<file path="src/rtl/gt_frame_pkg.sv">
// -----------------------------------------------------------------------------
// gt_frame_pkg
// Shared 8B/10B framing constants for the GT TX framer and the matching RX
// deframer. Contents:
//   - K-characters used for framing (K28.5 comma, K27.7 SOF, K29.7 EOF)
//   - IDLE / SOF code words with their charisk patterns
//   - EOF word builder and the abort count marker
//   - framer FSM state encoding
//   - popcount4 and byte-masking helpers
// -----------------------------------------------------------------------------
package gt_frame_pkg;

  localparam logic [7:0]  K28_5 = 8'hBC;
  localparam logic [7:0]  K27_7 = 8'hFB;
  localparam logic [7:0]  K29_7 = 8'hFD;

  // Comma idle: K28.5 in bytes 0 and 2, D16.2 (0x50) filler in bytes 1 and 3.
  localparam logic [31:0] IDLE_WORD = {8'h50, K28_5, 8'h50, K28_5};
  localparam logic [3:0]  IDLE_CHAR = 4'b0101;

  localparam logic [31:0] SOF_WORD  = {24'h50_5050, K27_7};
  localparam logic [3:0]  SOF_CHAR  = 4'b0001;

  localparam logic [3:0]  EOF_CHAR  = 4'b0001;
  localparam logic [7:0]  EOF_ABORT_CNT = 8'hFF;

  localparam logic [3:0]  DATA_CHAR = 4'b0000;

  typedef enum logic [2:0] {
    ST_IDLE,
    ST_SOF,
    ST_DATA,
    ST_EOF,
    ST_DROP,
    ST_GAP
  } state_e;

  function automatic logic [2:0] popcount4(input logic [3:0] v);
    return {2'b00, v[0]} + {2'b00, v[1]} + {2'b00, v[2]} + {2'b00, v[3]};
  endfunction

  // EOF carries the byte count of the last payload word in byte 1.
  function automatic logic [31:0] eof_word(input logic [7:0] cnt);
    return {16'h0000, cnt, K29_7};
  endfunction

  // Bytes not flagged in tkeep are sent as zero so stale data never leaks.
  function automatic logic [31:0] mask_keep(input logic [31:0] data,
                                            input logic [3:0]  keep);
    logic [31:0] masked;
    masked = '0;
    for (int i = 0; i < 4; i++) begin
      masked[8*i +: 8] = keep[i] ? data[8*i +: 8] : 8'h00;
    end
    return masked;
  endfunction

endpackage

</file>
<file path="src/rtl/gt_tx_framer.sv">
// -----------------------------------------------------------------------------
// gt_tx_framer
// Wraps 32-bit AXI-Stream packets as SOF / payload / EOF words for the GT TX
// user port (txusrclk2 domain). Gaps are filled with comma idles, a minimum
// idle gap follows every frame, and frames are aborted on oversize or TX
// link loss. Byte 0 (bits [7:0]) is transmitted first.
//
// Ports:
//   i_clk            TX user clock
//   i_rst            synchronous active-high reset
//   i_tx_done        GT TX reset-done; no new frame starts while low
//   i_s_axis_tdata   payload word
//   i_s_axis_tkeep   valid bytes, contiguous from LSB
//   i_s_axis_tlast   last beat of packet
//   i_s_axis_tvalid  upstream word valid
//   o_s_axis_tready  framer accepts a word this cycle (DATA / DROP only)
//   o_tx_data        word to GT txdata (registered)
//   o_tx_char        charisk to GT txcharisk (registered)
//   o_frame_cnt      frames completed with a good EOF, wraps
//   o_abort          one-cycle pulse aligned with the aborted frame's marker
// -----------------------------------------------------------------------------
module gt_tx_framer
  import gt_frame_pkg::*;
#(
  parameter int IDLE_MIN    = 2,
  parameter int MAX_PAYLOAD = 256
) (
  input  logic        i_clk,
  input  logic        i_rst,
  input  logic        i_tx_done,
  input  logic [31:0] i_s_axis_tdata,
  input  logic [3:0]  i_s_axis_tkeep,
  input  logic        i_s_axis_tlast,
  input  logic        i_s_axis_tvalid,
  output logic        o_s_axis_tready,
  output logic [31:0] o_tx_data,
  output logic [3:0]  o_tx_char,
  output logic [15:0] o_frame_cnt,
  output logic        o_abort
);

  localparam int WCNT_W = $clog2(MAX_PAYLOAD + 1);
  localparam int GAP_W  = (IDLE_MIN > 1) ? $clog2(IDLE_MIN) : 1;

  state_e              state_q;
  logic [WCNT_W-1:0]   word_cnt_q;
  logic [GAP_W-1:0]    gap_cnt_q;
  logic [7:0]          eof_cnt_q;
  logic [31:0]         tx_data_q;
  logic [3:0]          tx_char_q;
  logic [15:0]         frame_cnt_q;
  logic                abort_q;

  logic                xfer;

  assign o_s_axis_tready = (state_q == ST_DATA) || (state_q == ST_DROP);
  assign xfer            = i_s_axis_tvalid && o_s_axis_tready;

  assign o_tx_data   = tx_data_q;
  assign o_tx_char   = tx_char_q;
  assign o_frame_cnt = frame_cnt_q;
  assign o_abort     = abort_q;

  // Each state decides the word that goes out on the following cycle, so the
  // word emitted by state X appears on o_tx_data while the FSM is in X's
  // successor.
  // NOTE: every assignment in this clocked block is non-blocking so all
  // registers update together from the same pre-edge values.
  always_ff @(posedge i_clk) begin
    if (i_rst) begin
      state_q     <= ST_IDLE;
      word_cnt_q  <= '0;
      gap_cnt_q   <= '0;
      eof_cnt_q   <= '0;
      tx_data_q   <= IDLE_WORD;
      tx_char_q   <= IDLE_CHAR;
      frame_cnt_q <= '0;
      abort_q     <= 1'b0;
    end else begin
      // Comma fill unless a state below claims the output slot.
      tx_data_q <= IDLE_WORD;
      tx_char_q <= IDLE_CHAR;
      abort_q   <= 1'b0;

      unique case (state_q)
        ST_IDLE: begin
          if (i_tx_done && i_s_axis_tvalid) state_q <= ST_SOF;
        end

        ST_SOF: begin
          word_cnt_q <= '0;
          if (!i_tx_done) begin
            abort_q <= 1'b1;
            state_q <= ST_DROP;
          end else begin
            tx_data_q <= SOF_WORD;
            tx_char_q <= SOF_CHAR;
            state_q   <= ST_DATA;
          end
        end

        ST_DATA: begin
          if (!i_tx_done) begin
            // Link lost: no EOF; the beat taken this cycle (if any) is dropped.
            abort_q   <= 1'b1;
            gap_cnt_q <= '0;
            state_q   <= (xfer && i_s_axis_tlast) ? ST_GAP : ST_DROP;
          end else if (xfer) begin
            if (word_cnt_q == WCNT_W'(MAX_PAYLOAD)) begin
              // Oversize beat replaced by the abort EOF; beats the rest away.
              tx_data_q <= eof_word(EOF_ABORT_CNT);
              tx_char_q <= EOF_CHAR;
              abort_q   <= 1'b1;
              gap_cnt_q <= '0;
              state_q   <= i_s_axis_tlast ? ST_GAP : ST_DROP;
            end else begin
              tx_data_q  <= mask_keep(i_s_axis_tdata, i_s_axis_tkeep);
              tx_char_q  <= DATA_CHAR;
              word_cnt_q <= word_cnt_q + 1'b1;
              if (i_s_axis_tlast) begin
                eof_cnt_q <= {5'b00000, popcount4(i_s_axis_tkeep)};
                state_q   <= ST_EOF;
              end
            end
          end
        end

        ST_EOF: begin
          gap_cnt_q <= '0;
          state_q   <= ST_GAP;
          if (!i_tx_done) begin
            // The packet's tlast is already consumed, so nothing is left to
            // drain: skip DROP and go straight to the gap.
            abort_q <= 1'b1;
          end else begin
            tx_data_q   <= eof_word(eof_cnt_q);
            tx_char_q   <= EOF_CHAR;
            frame_cnt_q <= frame_cnt_q + 16'd1;
          end
        end

        ST_DROP: begin
          if (xfer && i_s_axis_tlast) begin
            gap_cnt_q <= '0;
            state_q   <= ST_GAP;
          end
        end

        ST_GAP: begin
          // The last gap cycle may launch SOF directly so that exactly
          // IDLE_MIN idles separate back-to-back frames.
          if (gap_cnt_q == GAP_W'(IDLE_MIN - 1)) begin
            state_q <= (i_tx_done && i_s_axis_tvalid) ? ST_SOF : ST_IDLE;
          end else begin
            gap_cnt_q <= gap_cnt_q + 1'b1;
          end
        end

        default: state_q <= ST_IDLE;
      endcase
    end
  end

endmodule
</file>
<file path="config.mk">
export PLATFORM = asap7
export DESIGN_NAME = gt_tx_framer
export DESIGN_NICKNAME = d
export VERILOG_FILES = /design/src/rtl/gt_frame_pkg.sv /design/src/rtl/gt_tx_framer.sv
export SDC_FILE = /design/constraint.sdc
export NUM_CORES = 1
export LEC_CHECK = 0
export BUFFER_PORTS_ARGS = -buffer_cell BUFx4_ASAP7_75t_R
export CORE_MARGIN = 1
export CORE_UTILIZATION = 50
export CORNER = BC
export CTS_CLUSTER_SIZE = 40
export DETAILED_ROUTE_END_ITERATION = 6
export GPL_TIMING_DRIVEN = 0
export PLACE_DENSITY = 0.85
export SETUP_SLACK_MARGIN = 2.0
export SLEW_MARGIN = 20
export SYNTH_ARGS = -nofsm -noshare
export SYNTH_HDL_FRONTEND = slang
export SYNTH_SLANG_ARGS = --single-unit
</file>
<file path="constraint.sdc">
# times in ps, capacitances in fF
create_clock -name i_clk -period 323 [get_ports i_clk]
set_clock_uncertainty 5 [all_clocks]
set_input_delay 32.3 -clock i_clk [delete_from_list [all_inputs] [get_ports i_clk]]
set_output_delay 32.3 -clock i_clk [all_outputs]
set_load 2 [all_outputs]
</file>
* After elaboration in Yosys (flattened, before gate mapping) *
Cells that the tools add are included.

word-level totals
  bits in registers = 69
  input port bits = 41
  logic and storage cells = 85

cells by class
  $add $sub $neg = 6
  eq/ne operators = 15
  muxes and demuxes = 42
  bitwise operators = 1
  reduce and logical (&&, ||, !) cells = 13

operators by type and width
  operator               number
  $mux 32                3
  $pmux 32 s3            1
  $mux 3                 11
  $mux 8                 4
  $mux 31                1
  $mux 9                 3
  $mux 24                1
  $pmux 3 s6             1
  $pmux 9 s2             1
  $add 16x1->16 const B  1
  $mux 1                 13
  $ne 2x2->1 const B     5
  $reduce_and 5->1       2
  $add 9x1->9 const B    1
  $eq 9x9->1 const B     1
  $reduce_and 4->1       2
  $eq 3x2->1 const B     2
  $eq 3x3->1 const B     2
  $pmux 3 s2             1
  $ne 4x3->1 const B     1
  $pmux 1 s4             1
  $reduce_bool 4->1      1
  $add 2x1->3            1
  $add 3x1->3            1
  other kinds (14)       16

* Depth between registers and ports, before layout *
Gate-level depths: netlist of run 1.

  depth after elaboration = 7
  depth in mapped cells = 8
  gate-level depth less buffers = 6

* Least setup slack after synthesis of run 1 *
Ideal clock, no wire load.

  path kind = register to register
  from = register frame_cnt_q[4], in the netlist o_frame_cnt[4]
  to = register frame_cnt_q[15], in the netlist o_frame_cnt[15]
  library setup time = 14.9 ps
  arrival time = 193.0 ps
  setup slack = 110.1 ps
  stages on the path, launching flop included = 7
  buffers on the path = 1
  path through = DFFHQNx1 -> OR4x1 -> OR5x1 -> BUFx6f -> OR5x1 -> XNOR2x1 -> AND2x4

between the ends
  longest elaborated chain between the ends = 1

RTL lines
  what                    RTL line             RTL
  start, declared         gt_tx_framer.sv:51   logic [15:0] frame_cnt_q;
  start signal, assigned  gt_tx_framer.sv:138  frame_cnt_q <= frame_cnt_q + 16'd1;
  $add 16x1->16           gt_tx_framer.sv:138

Every way passes these cells.
A chain may end at the register's enable or synchronous reset.

* Worst setup path in the final report of run 1 *
  from = register state_q[1]
  to = register tx_data_q[25], in the netlist o_tx_data[25]

between the ends
  longest elaborated chain between the ends = 6

RTL lines
  what                                      RTL line                                RTL
  start, declared                           gt_tx_framer.sv:45                      state_e state_q;
  start signal, assigned                    gt_tx_framer.sv:107                     state_q <= (xfer && i_s_axis_tlast) ? ST_GAP : ST_DROP;
  start signal, assigned                    gt_tx_framer.sv:115                     state_q <= i_s_axis_tlast ? ST_GAP : ST_DROP;
  start signal, assigned                    gt_tx_framer.sv:153                     state_q <= (i_tx_done && i_s_axis_tvalid) ? ST_SOF : ST_IDLE;
  $eq 3x2->1 or $eq 3x3->1 (tied branches)  gt_tx_framer.sv:56, gt_tx_framer.sv:85
  $logic_or 1x1->1                          gt_tx_framer.sv:56                      assign o_s_axis_tready = (state_q == ST_DATA) || (state_q == ST_DROP);
  $logic_and 1x1->1                         gt_tx_framer.sv:57                      assign xfer = i_s_axis_tvalid && o_s_axis_tready;
  $mux 32                                   gt_tx_framer.sv:108                     end else if (xfer) begin
  $mux 32                                   gt_tx_framer.sv:103                     if (!i_tx_done) begin
  $pmux 32 s3 (*)                           gt_tx_framer.sv:85                      unique case (state_q)
  end signal, assigned                      gt_tx_framer.sv:111                     tx_data_q <= eof_word(EOF_ABORT_CNT);
  end signal, assigned                      gt_tx_framer.sv:117                     tx_data_q <= mask_keep(i_s_axis_tdata, i_s_axis_tkeep);
  end signal, assigned                      gt_tx_framer.sv:136                     tx_data_q <= eof_word(eof_cnt_q);
  end, declared                             gt_tx_framer.sv:49                      logic [31:0] tx_data_q;

Every way passes the cells marked *; elsewhere a longest branch is shown, timed or not.

==> results of run 1 <==
[timing repair]
item,4_1_cts,5_1_grt
hold endpoints to repair,22,0
hold buffers,21,0
resized for setup,0,0
[cell usage after synthesis (all sizes together)]
cell type  instances  area share
OA21               6       0.013
INV               73       0.067
AO21              35       0.063
OR3               17       0.031
OA221              1      0.0048
NAND2             18       0.033
AND2              24       0.045
OR4                9       0.019
AO22               2      0.0054
AOI21              5       0.012
NOR2               9       0.016
AO31               4       0.019
DFFHQN            67        0.41
AO211              1      0.0048
OA31               1      0.0045
AO32               7       0.017
AND5               2      0.0085
AO221              3      0.0091
OR2                6       0.011
XOR2               1      0.0033
BUF               27       0.044
NAND3              2      0.0067
TIELO              1     0.00091
AOI211             1      0.0036
AND4               6       0.013
FA                 1      0.0042
AND3              32       0.058
OR5                6       0.015
XNOR2              6       0.020
AOI221             1      0.0042
OA211              7       0.017
OAI21              9       0.022
[worst register-to-register path, stage by stage, from the launching register on]
cell,delay [ps]
DFFHQNx1,51
INVx1,37
AND3x1,43
AND3x1,31
AND3x1,32
AND2x2,20
[logic make-up after synthesis]
kind of cell    synth area share
other cells             0.000907
fa+ha+maj                0.00423
compound gates             0.200
buf+inv                    0.111
flops                      0.405
xor+xnor                  0.0236
simple gates               0.255
[path summary, 6_finish.rpt]
check | from | end | slack (ps) | cells after the start
setup / recovery | state_q[1] | o_tx_data[25] | 97 | 5
hold / removal | i_rst | word_cnt_q[1] | 4 | 3
setup reg to reg | state_q[1] | o_tx_data[25] | 97 | 5
hold reg to reg | o_frame_cnt[10] | o_frame_cnt[10] | 34 | 1
[cells in the final DEF (no fill, tap or decap), types with 8 or more instances in the layout]
cell type and count:
AND3x1 32, BUFx4 89, NOR2x1 9, BUFx2 54, INVx1 70, NAND2x1 18, OAI21x1 9, DFFHQNx1 67
AND2x2 23, OR4x1 8, OR3x1 16, AO21x1 35
[state kept, by name, summed over array words and instances (netlist names)]
name and cells:
o_tx_data 32, eof_cnt_q 3, o_abort 1, o_tx_char 2
o_frame_cnt 16, state_q 3, word_cnt_q 9, gap_cnt_q 1
[area by class of cell]
class	count	area, sq um	area share
sequential	67	19.5	0.312
buffer	27	2.11	0.0338
inverter	73	3.24	0.0517
timing repair buffer	110	10.6	0.169
tap	72	2.10	0.0335
tie	2	0.0875	0.00140
clock buffer	14	1.63	0.0261
multi-input combinational	222	23.3	0.372
[metal layers]
metal  vias up  part of all wire
M1        1537                 -
M7           -                 0
M5           0             0.069
M4          67             0.086
M3         224              0.48
M2        1898              0.36
M6           0                 0
[per-stage QoR]
stage	hold WS [ps]	setup slack (ps)	area, sq um	cells
after floorplan	22.0	110	48.3	391
after global placement	33.7	98.2	59.5	552
final	4.04	97.2	62.6	587
after detailed placement	34.1	96.1	59.5	552
after global routing	0.724	89.8	62.6	587
after CTS	2.51	98.3	62.6	587
[power by group]
group / switching (mW) / internal, mW
Combinational: 0.142 / 0.137
Sequential: 0.00769 / 0.350
Clock: 0.107 / 0.117
==> impl_metrics.ini, run 1 <==
[status]
outcome = finished, final reports clean

[worst_setup_path]
crit_top_cell = AND3x1
required_ps = 356
cp_max_fo = 10
endpoint_kind = flop
critPathMaxStageDelay_ps = 51
cp_slowest_cell = DFFHQNx1
path_class = flop to flop
crit_chain = INVx1 > AND3x1 > AND3x1 > AND3x1 > AND2x2
crit_family = simple AND/OR/NAND/NOR gates
arrival_ps = 259
startpoint_type = flop
cp.buffers_inverters = 1

[final_layout]
final_util = 0.659
area_growth_pct = 29.8
diodes = 0
drive_gt1_frac = 0.414
fillers = 480
fin_nets = 554

[grt]
grt_pass1_vias = 3612
m3_usage = 0.177
grtUsagem2 = 0.189
top_usage_layer = M2
gr-total-overflow = 0
use_m4 = 0.0273
grt_max_degree = 11
grt_first_pass_wirelength_um = 1600
grt_use_total = 0.0895

[clock_network]
clkSlewWorstSetupHoldPaths_ps = 23
cts_made_buffers = 9
cts_sinks = 67
cts.path.max_buffers = 2
root_buffer = BUFx2
cts_tree = done
postCtsSetupRepairBufs = 0
insertion_delay_ps = 45
cts-htree-levels = 3

[yosys]
synthesis.area_sq_um = 48.2
synth.distinct_cells = 41
syn_avg_cell_area_sq_um = 0.124
ys_seq_elements = 67
synth_warnings = 1
synth-seq-area-share = 0.405
synth_cells = 390

[timing]
period_needed_ps = 226
relSlewSlack = 0.815
rsz0062_at_grt = no
setup_violations = 0
hold_violations = 0
fmax_mhz = 4430
drv_slew = 0
fin_crit_sh = 0.699
tightestPinTransition_ps = 59.1
finalSetupTns_ps = 0

[power_and_ir_drop]
ir_worst_vdd_v = 0.00521
leakage_nw = 42.1
p_total_mw = 0.861
p_per_area_nw_per_um2 = 13700

[die]
core_sq_um = 95.0
die_area_sq_um = 140
initial_utilization = 0.508
pin_count = 95
die_w_um = 11.8
dieHeight_um = 11.8
row_count = 36

[routing]
drt-pass1-iter-count = 4
m2_length_um = 355
dr_wl_m3_um = 478
finalWirelength_um = 988
num_vias = 3726
m4WireLength_um = 85
viasPerCell = 6.35
post_drt_wl_per_cell_um = 1.68
drtAntennaViolNets = 0
remaining_drc_errors = 0
drt_iter0_markers = 125

[placed_design]
hpwl_um = 757
gp_congestion = 0.591
numPortBuffers = 89

[min_path]
hp-class = primary input to flop

[run]
drv_cap = 0
No activity file was read; power rests on OpenSTA's default activity.
==> run 2, diff against run 1 <==
--- a/config.mk
+++ b/config.mk
@@ -7,12 +7,12 @@
 export LEC_CHECK = 0
 export BUFFER_PORTS_ARGS = -buffer_cell BUFx4_ASAP7_75t_R
 export CORE_MARGIN = 1
-export CORE_UTILIZATION = 50
+export CORE_UTILIZATION = 49
 export CORNER = BC
 export CTS_CLUSTER_SIZE = 40
 export DETAILED_ROUTE_END_ITERATION = 6
 export GPL_TIMING_DRIVEN = 0
-export PLACE_DENSITY = 0.85
+export PLACE_DENSITY = 0.87
 export SETUP_SLACK_MARGIN = 2.0
 export SLEW_MARGIN = 20
 export SYNTH_ARGS = -nofsm -noshare
==> constraint.sdc (replaced) <==
# times in ps, capacitances in fF
create_clock -name i_clk -period 197 [get_ports i_clk]
set_clock_uncertainty 5 [all_clocks]
set_input_delay 19.7 -clock i_clk [delete_from_list [all_inputs] [get_ports i_clk]]
set_output_delay 19.7 -clock i_clk [all_outputs]
set_load 2 [all_outputs]
==> run 2 against run 1 <==
The run now ends with setup timing unresolved. Design area increased by 6.6%. Largest cell class unchanged. Worst setup slack got worse by 100 ps. Wire length increased by 11%. Die area increased by 1.7%. Total power increased by 64%. Final cell count increased by 8.0%.
==> impl_metrics.ini, run 2 (synthesis gave the netlist of run 1 again) <==
[routing]
finalWirelength_um = 1100
drt-pass1-iter-count = 4
remaining_drc_errors = 0
drtAntennaViolNets = 0
post_drt_wl_per_cell_um = 1.73
viasPerCell = 6.43
drt_iter0_markers = 98
num_vias = 4075

[placed_design]
numPortBuffers = 89
gp_congestion = 0.587
hpwl_um = 757

[timing]
fmax_mhz = 4910
period_needed_ps = 204
relSlewSlack = 0.851
drv_slew = 0
hold_violations = 0
fin_ws_ps = -6.83
setup_violations = 6
tightestPinTransition_ps = 47.8
fin_crit_sh = 1.03
rsz0062_at_grt = yes

[clock_network]
cts_sinks = 67
root_buffer = BUFx2
cts-htree-levels = 3
cts_tree = done
cts.path.max_buffers = 2
cts_made_buffers = 9
insertion_delay_ps = 45
clkSlewWorstSetupHoldPaths_ps = 23

[run]
drv_cap = 0

[die]
initial_utilization = 0.502
pin_count = 95
die_area_sq_um = 142
die_w_um = 11.9
core_sq_um = 96.1
row_count = 36
dieHeight_um = 11.9

[final_layout]
fin_nets = 601
final_common_cell = BUFx4
largest_reg_flops = 32
area_growth_pct = 38.4
final_cell_mix = 88 x BUFx4, 78 x BUFx2, 69 x INVx1
fillers = 407
drive_gt1_frac = 0.480
diodes = 0
multi_input_area_sq_um = 23.5
final_util = 0.695
seqCellArea_sq_um = 19.6

[worst_setup_path]
required_ps = 230
endpoint_kind = flop
path_class = flop to flop
cp.buffers_inverters = 2
startpoint_type = flop
crit_chain = INVx2 > AND3x1 > BUFx3 > AND5x2 > AND3x1 > OA21x2
r2r_slack_ps = -7
crit_family = simple AND/OR/NAND/NOR gates
cp_slowest_cell = DFFHQNx2
arrival_ps = 237
crit_top_cell = AND3x1
critPathMaxStageDelay_ps = 54
cp_max_fo = 10

[power_and_ir_drop]
ir_worst_vdd_v = 0.00932
p_per_area_nw_per_um2 = 21100
p_int_mw = 0.971
p_total_mw = 1.41
power.switching_mw = 0.437
clkPwrFrac = 0.218
combPwrFrac = 0.363
leakage_nw = 47.0
pwr-share-seq = 0.419
power_switching_share = 0.310

[status]
failed_checks = setup timing
outcome = complete, but fails checks

[grt]
grt_use_total = 0.0942
grt_max_degree = 11
top_usage_layer = M3
gr-total-overflow = 0
grtUsagem2 = 0.190
m3_usage = 0.199
grt_first_pass_wirelength_um = 1710
use_m4 = 0.0243
grt_pass1_vias = 3902

[min_path]
hp-class = primary input to flop
-- run 2: cell types whose count changed in the layout (fill, tap and decap cells not counted), moves of 2 or more --
cell,delta
AND3x1,-3
AND3x2,+2
BUFx2,+24
BUFx3,+17
BUFx6f,+7
DFFHQNx1,-4
DFFHQNx2,+4
INVx3,+3
-- run 2: worst register-to-register path: cells and delay by family (launching register included) --
kind,cells,stage delay (ps)
simple gates,3,80
buf+inv,2,42
flops,1,54
compound gates,1,16
-- run 2: metrics by stage --
stage | hold WS [ps] | setup slack (ps) | std cells | TNS [ps] | instance area [sq um]
floorplan | 9.43 | -14.4 | 391 | -33.2 | 48.4
global placement | 29.3 | -20.5 | 552 | -164 | 59.6
detailed placement | 29.4 | -21.4 | 552 | -189 | 59.6
CTS | 0.652 | -5.18 | 630 | -38.2 | 65.9
global route | 0.0843 | -9.98 | 634 | -62.4 | 66.7
finish | 2.82 | -6.83 | 634 | -25.1 | 66.7
-- run 2: metal layers --
metal | vias to the layer above | routed length [um]
M7 | - | 0
M3 | 268 | 552
M6 | 0 | 0
M5 | 0 | 58
M2 | 2121 | 374
M4 | 55 | 113
M1 | 1631 | -
-- run 2: final cells by class --
cell class,instances,area share
multi-input combinational,222,0.353
sequential,67,0.294
timing repair buffer,157,0.216
clock buffer,13,0.0186
inverter,73,0.0491
tap,72,0.0315
buffer,27,0.0367
tie,2,0.00131
clock inverter,1,0.00109
-- run 2: timing repair --
action,in CTS,in global routing
pin swaps,2,8
setup buffers,9,4
hold buffers,55,0
setup endpoints to repair,24,36
resized for setup,12,15
hold endpoints to repair,33,0
-- run 2: final timing paths --
check	cells past startpoint	end	startpoint
min reg2reg	1	o_frame_cnt[10]	o_frame_cnt[10]
max	6	eof_cnt_q[2]	state_q[1]
min	3	o_tx_data[31]	i_s_axis_tkeep[3]
max reg2reg	6	eof_cnt_q[2]	state_q[1]
-- run 2: power by group through the flow --
stage,Clock [mW],Sequential (mW),Combinational [mW]
6_report,0.307,0.590,0.511
5_1_grt,0.326,0.591,0.526
3_3_place_gp,0,0.609,0.442
2_1_floorplan,0,0.608,0.335
3_5_place_dp,0,0.610,0.448
4_1_cts,0.312,0.589,0.477
==> run 3, diff against run 2 <==
--- a/config.mk
+++ b/config.mk
@@ -5,6 +5,7 @@
 export SDC_FILE = /design/constraint.sdc
 export NUM_CORES = 1
 export LEC_CHECK = 0
+export ABC_CLOCK_PERIOD_IN_PS = 197
 export BUFFER_PORTS_ARGS = -buffer_cell BUFx4_ASAP7_75t_R
 export CORE_MARGIN = 1
 export CORE_UTILIZATION = 49
@@ -13,6 +14,8 @@
 export DETAILED_ROUTE_END_ITERATION = 6
 export GPL_TIMING_DRIVEN = 0
 export PLACE_DENSITY = 0.87
+export RECOVER_POWER = 100
+export REMOVE_ABC_BUFFERS = 1
 export SETUP_SLACK_MARGIN = 2.0
 export SLEW_MARGIN = 20
 export SYNTH_ARGS = -nofsm -noshare
==> run 3 against run 2 <==
Via count grew 4.7%. First-iteration DRC count shrank 16%. Count of clock-buffer cells in the layout increased by 1. Hold slack improved by 1.5 ps. Wire length is 11% higher. Maximum frequency shrank 2.2%. The flow still finishes with violations (setup timing). Highest routed layer unchanged. Critical path depth is 1 lower.
==> impl_metrics.ini, run 3 (synthesis gave the netlist of run 1 again) <==
[timing]
finalSetupTns_ps = -60.6
relSlewSlack = 0.722
fmax_mhz = 4800
period_needed_ps = 208
rsz0062_at_grt = yes
hold_violations = 0
setup_violations = 14
drv_slew = 0
fin_crit_sh = 1.06
tightestPinTransition_ps = 89.1
fin_ws_ps = -11.4
hold_ws_ps = 4.27

[power_and_ir_drop]
leakage_nw = 48.5
ir_worst_vdd_v = 0.00883
p_int_mw = 1.00
power.switching_mw = 0.464
pwr-share-seq = 0.412
combPwrFrac = 0.373
p_per_area_nw_per_um2 = 21700
clkPwrFrac = 0.215
power_switching_share = 0.316

[die]
pin_count = 95
row_count = 36
dieHeight_um = 11.9
core_sq_um = 96.1
die_w_um = 11.9
initial_utilization = 0.502
die_area_sq_um = 142

[worst_setup_path]
crit_chain = OR2x2 > OR5x2 > OR5x1 > XNOR2x1 > AND2x4
cp.buffers_inverters = 0
path_class = flop to flop
startpoint_type = flop
crit_family = simple AND/OR/NAND/NOR gates
required_ps = 231
arrival_ps = 242
endpoint_kind = flop
cp_slowest_cell = DFFHQNx2
cp_max_fo = 7
critPathMaxStageDelay_ps = 55

[final_layout]
final_common_cell = BUFx4
multi_input_area_sq_um = 24.0
area_growth_pct = 40.5
fillers = 371
drive_gt1_frac = 0.509
largest_reg_flops = 32
final_cell_mix = 91 x BUFx4, 74 x BUFx2, 68 x INVx1
diodes = 0
seqCellArea_sq_um = 19.7
fin_nets = 604

[grt]
grt_use_total = 0.101
gr-total-overflow = 0
grt_first_pass_wirelength_um = 1830
grt_pass1_vias = 4043
grt_max_degree = 31

[clock_network]
cts-htree-levels = 3
root_buffer = BUFx2
cts_sinks = 67
insertion_delay_ps = 47
clkSlewWorstSetupHoldPaths_ps = 25
cts_made_buffers = 9
cts_tree = done
cts.path.max_buffers = 2

[placed_design]
gp_congestion = 0.574
numPortBuffers = 92
hpwl_um = 711

[routing]
finalWirelength_um = 1220
viasPerCell = 6.69
remaining_drc_errors = 0
drt-pass1-iter-count = 4
drtAntennaViolNets = 0
drt_iter0_markers = 82
post_drt_wl_per_cell_um = 1.91
num_vias = 4267

[run]
drv_cap = 0

[min_path]
hp-class = primary input to flop

[status]
outcome = complete, but fails checks
failed_checks = setup timing
## run 3: changes by cell type in the layout (fill, tap and decap cells not counted), sizes merged
cell	delta
BUF	+4
## run 3: worst paths after layout
kind | start | end | slack [ps] | depth (start not counted)
setup / recovery | state_q[0] | o_frame_cnt[15] | -11 | 5
hold / removal | i_s_axis_tkeep[0] | o_tx_data[3] | 4 | 3
setup reg to reg | state_q[0] | o_frame_cnt[15] | -11 | 5
hold reg to reg | o_frame_cnt[10] | o_frame_cnt[10] | 36 | 1
## run 3: what timing repair did
action                                 CTS  global route
pin swaps                                9            16
endpoints found under the hold margin   33             0
setup buffers                           23            14
setup endpoints to repair               64            34
resized for setup                       29            15
hold buffers                            59             0
## run 3: per-stage QoR
| stage | power (mW) | instances | cell area [sq um] | setup slack (ps) | util |
|---|---|---|---|---|---|
| 2_1_floorplan | 0.911 | 364 | 46.2 | -38.7 | - |
| 3_3_place_gp | 1.03 | 528 | 57.6 | -55.3 | 0.600 |
| 3_5_place_dp | 1.03 | 528 | 57.6 | -54.7 | 0.600 |
| 4_1_cts | 1.41 | 625 | 66.2 | -8.07 | 0.690 |
| 5_1_grt | 1.50 | 638 | 67.8 | -13.3 | 0.706 |
| 6_report | 1.47 | 638 | 67.8 | -11.4 | 0.706 |
## run 3: cell type report
class / count / area share
Multi-Input combinational cell: 222 / 0.354
Tap cell: 72 / 0.0310
Clock buffer: 14 / 0.0187
Sequential cell: 67 / 0.290
Timing Repair Buffer: 187 / 0.254
Inverter: 73 / 0.0493
Tie cell: 2 / 0.00129
Clock inverter: 1 / 0.00108
## run 3: tightest hold or removal path: cells and delay by family
| family | cells | cell delay (ps) |
|---|---|---|
| buffers and inverters | 2 | 32 |
| AO/OA/AOI/OAI | 1 | 16 |
## run 3: routing by layer
metal | global-route usage | up-vias | wire length [um]
M1 | - | 1638 | -
M4 | 0.0283 | 68 | 134
M7 | 0 | - | 0
M6 | 0 | 0 | 0
M2 | 0.195 | 2212 | 395
M5 | 0.0425 | 0 | 54
M3 | 0.224 | 349 | 633
## run 3: power groups by stage
stage | combinational [mW] | sequential (mW) | clock [mW]
after floorplan | 0.276 | 0.636 | 0
after global placement | 0.385 | 0.641 | 0
after detailed placement | 0.388 | 0.641 | 0
after CTS | 0.500 | 0.602 | 0.312
after global routing | 0.564 | 0.607 | 0.330
final | 0.548 | 0.605 | 0.315
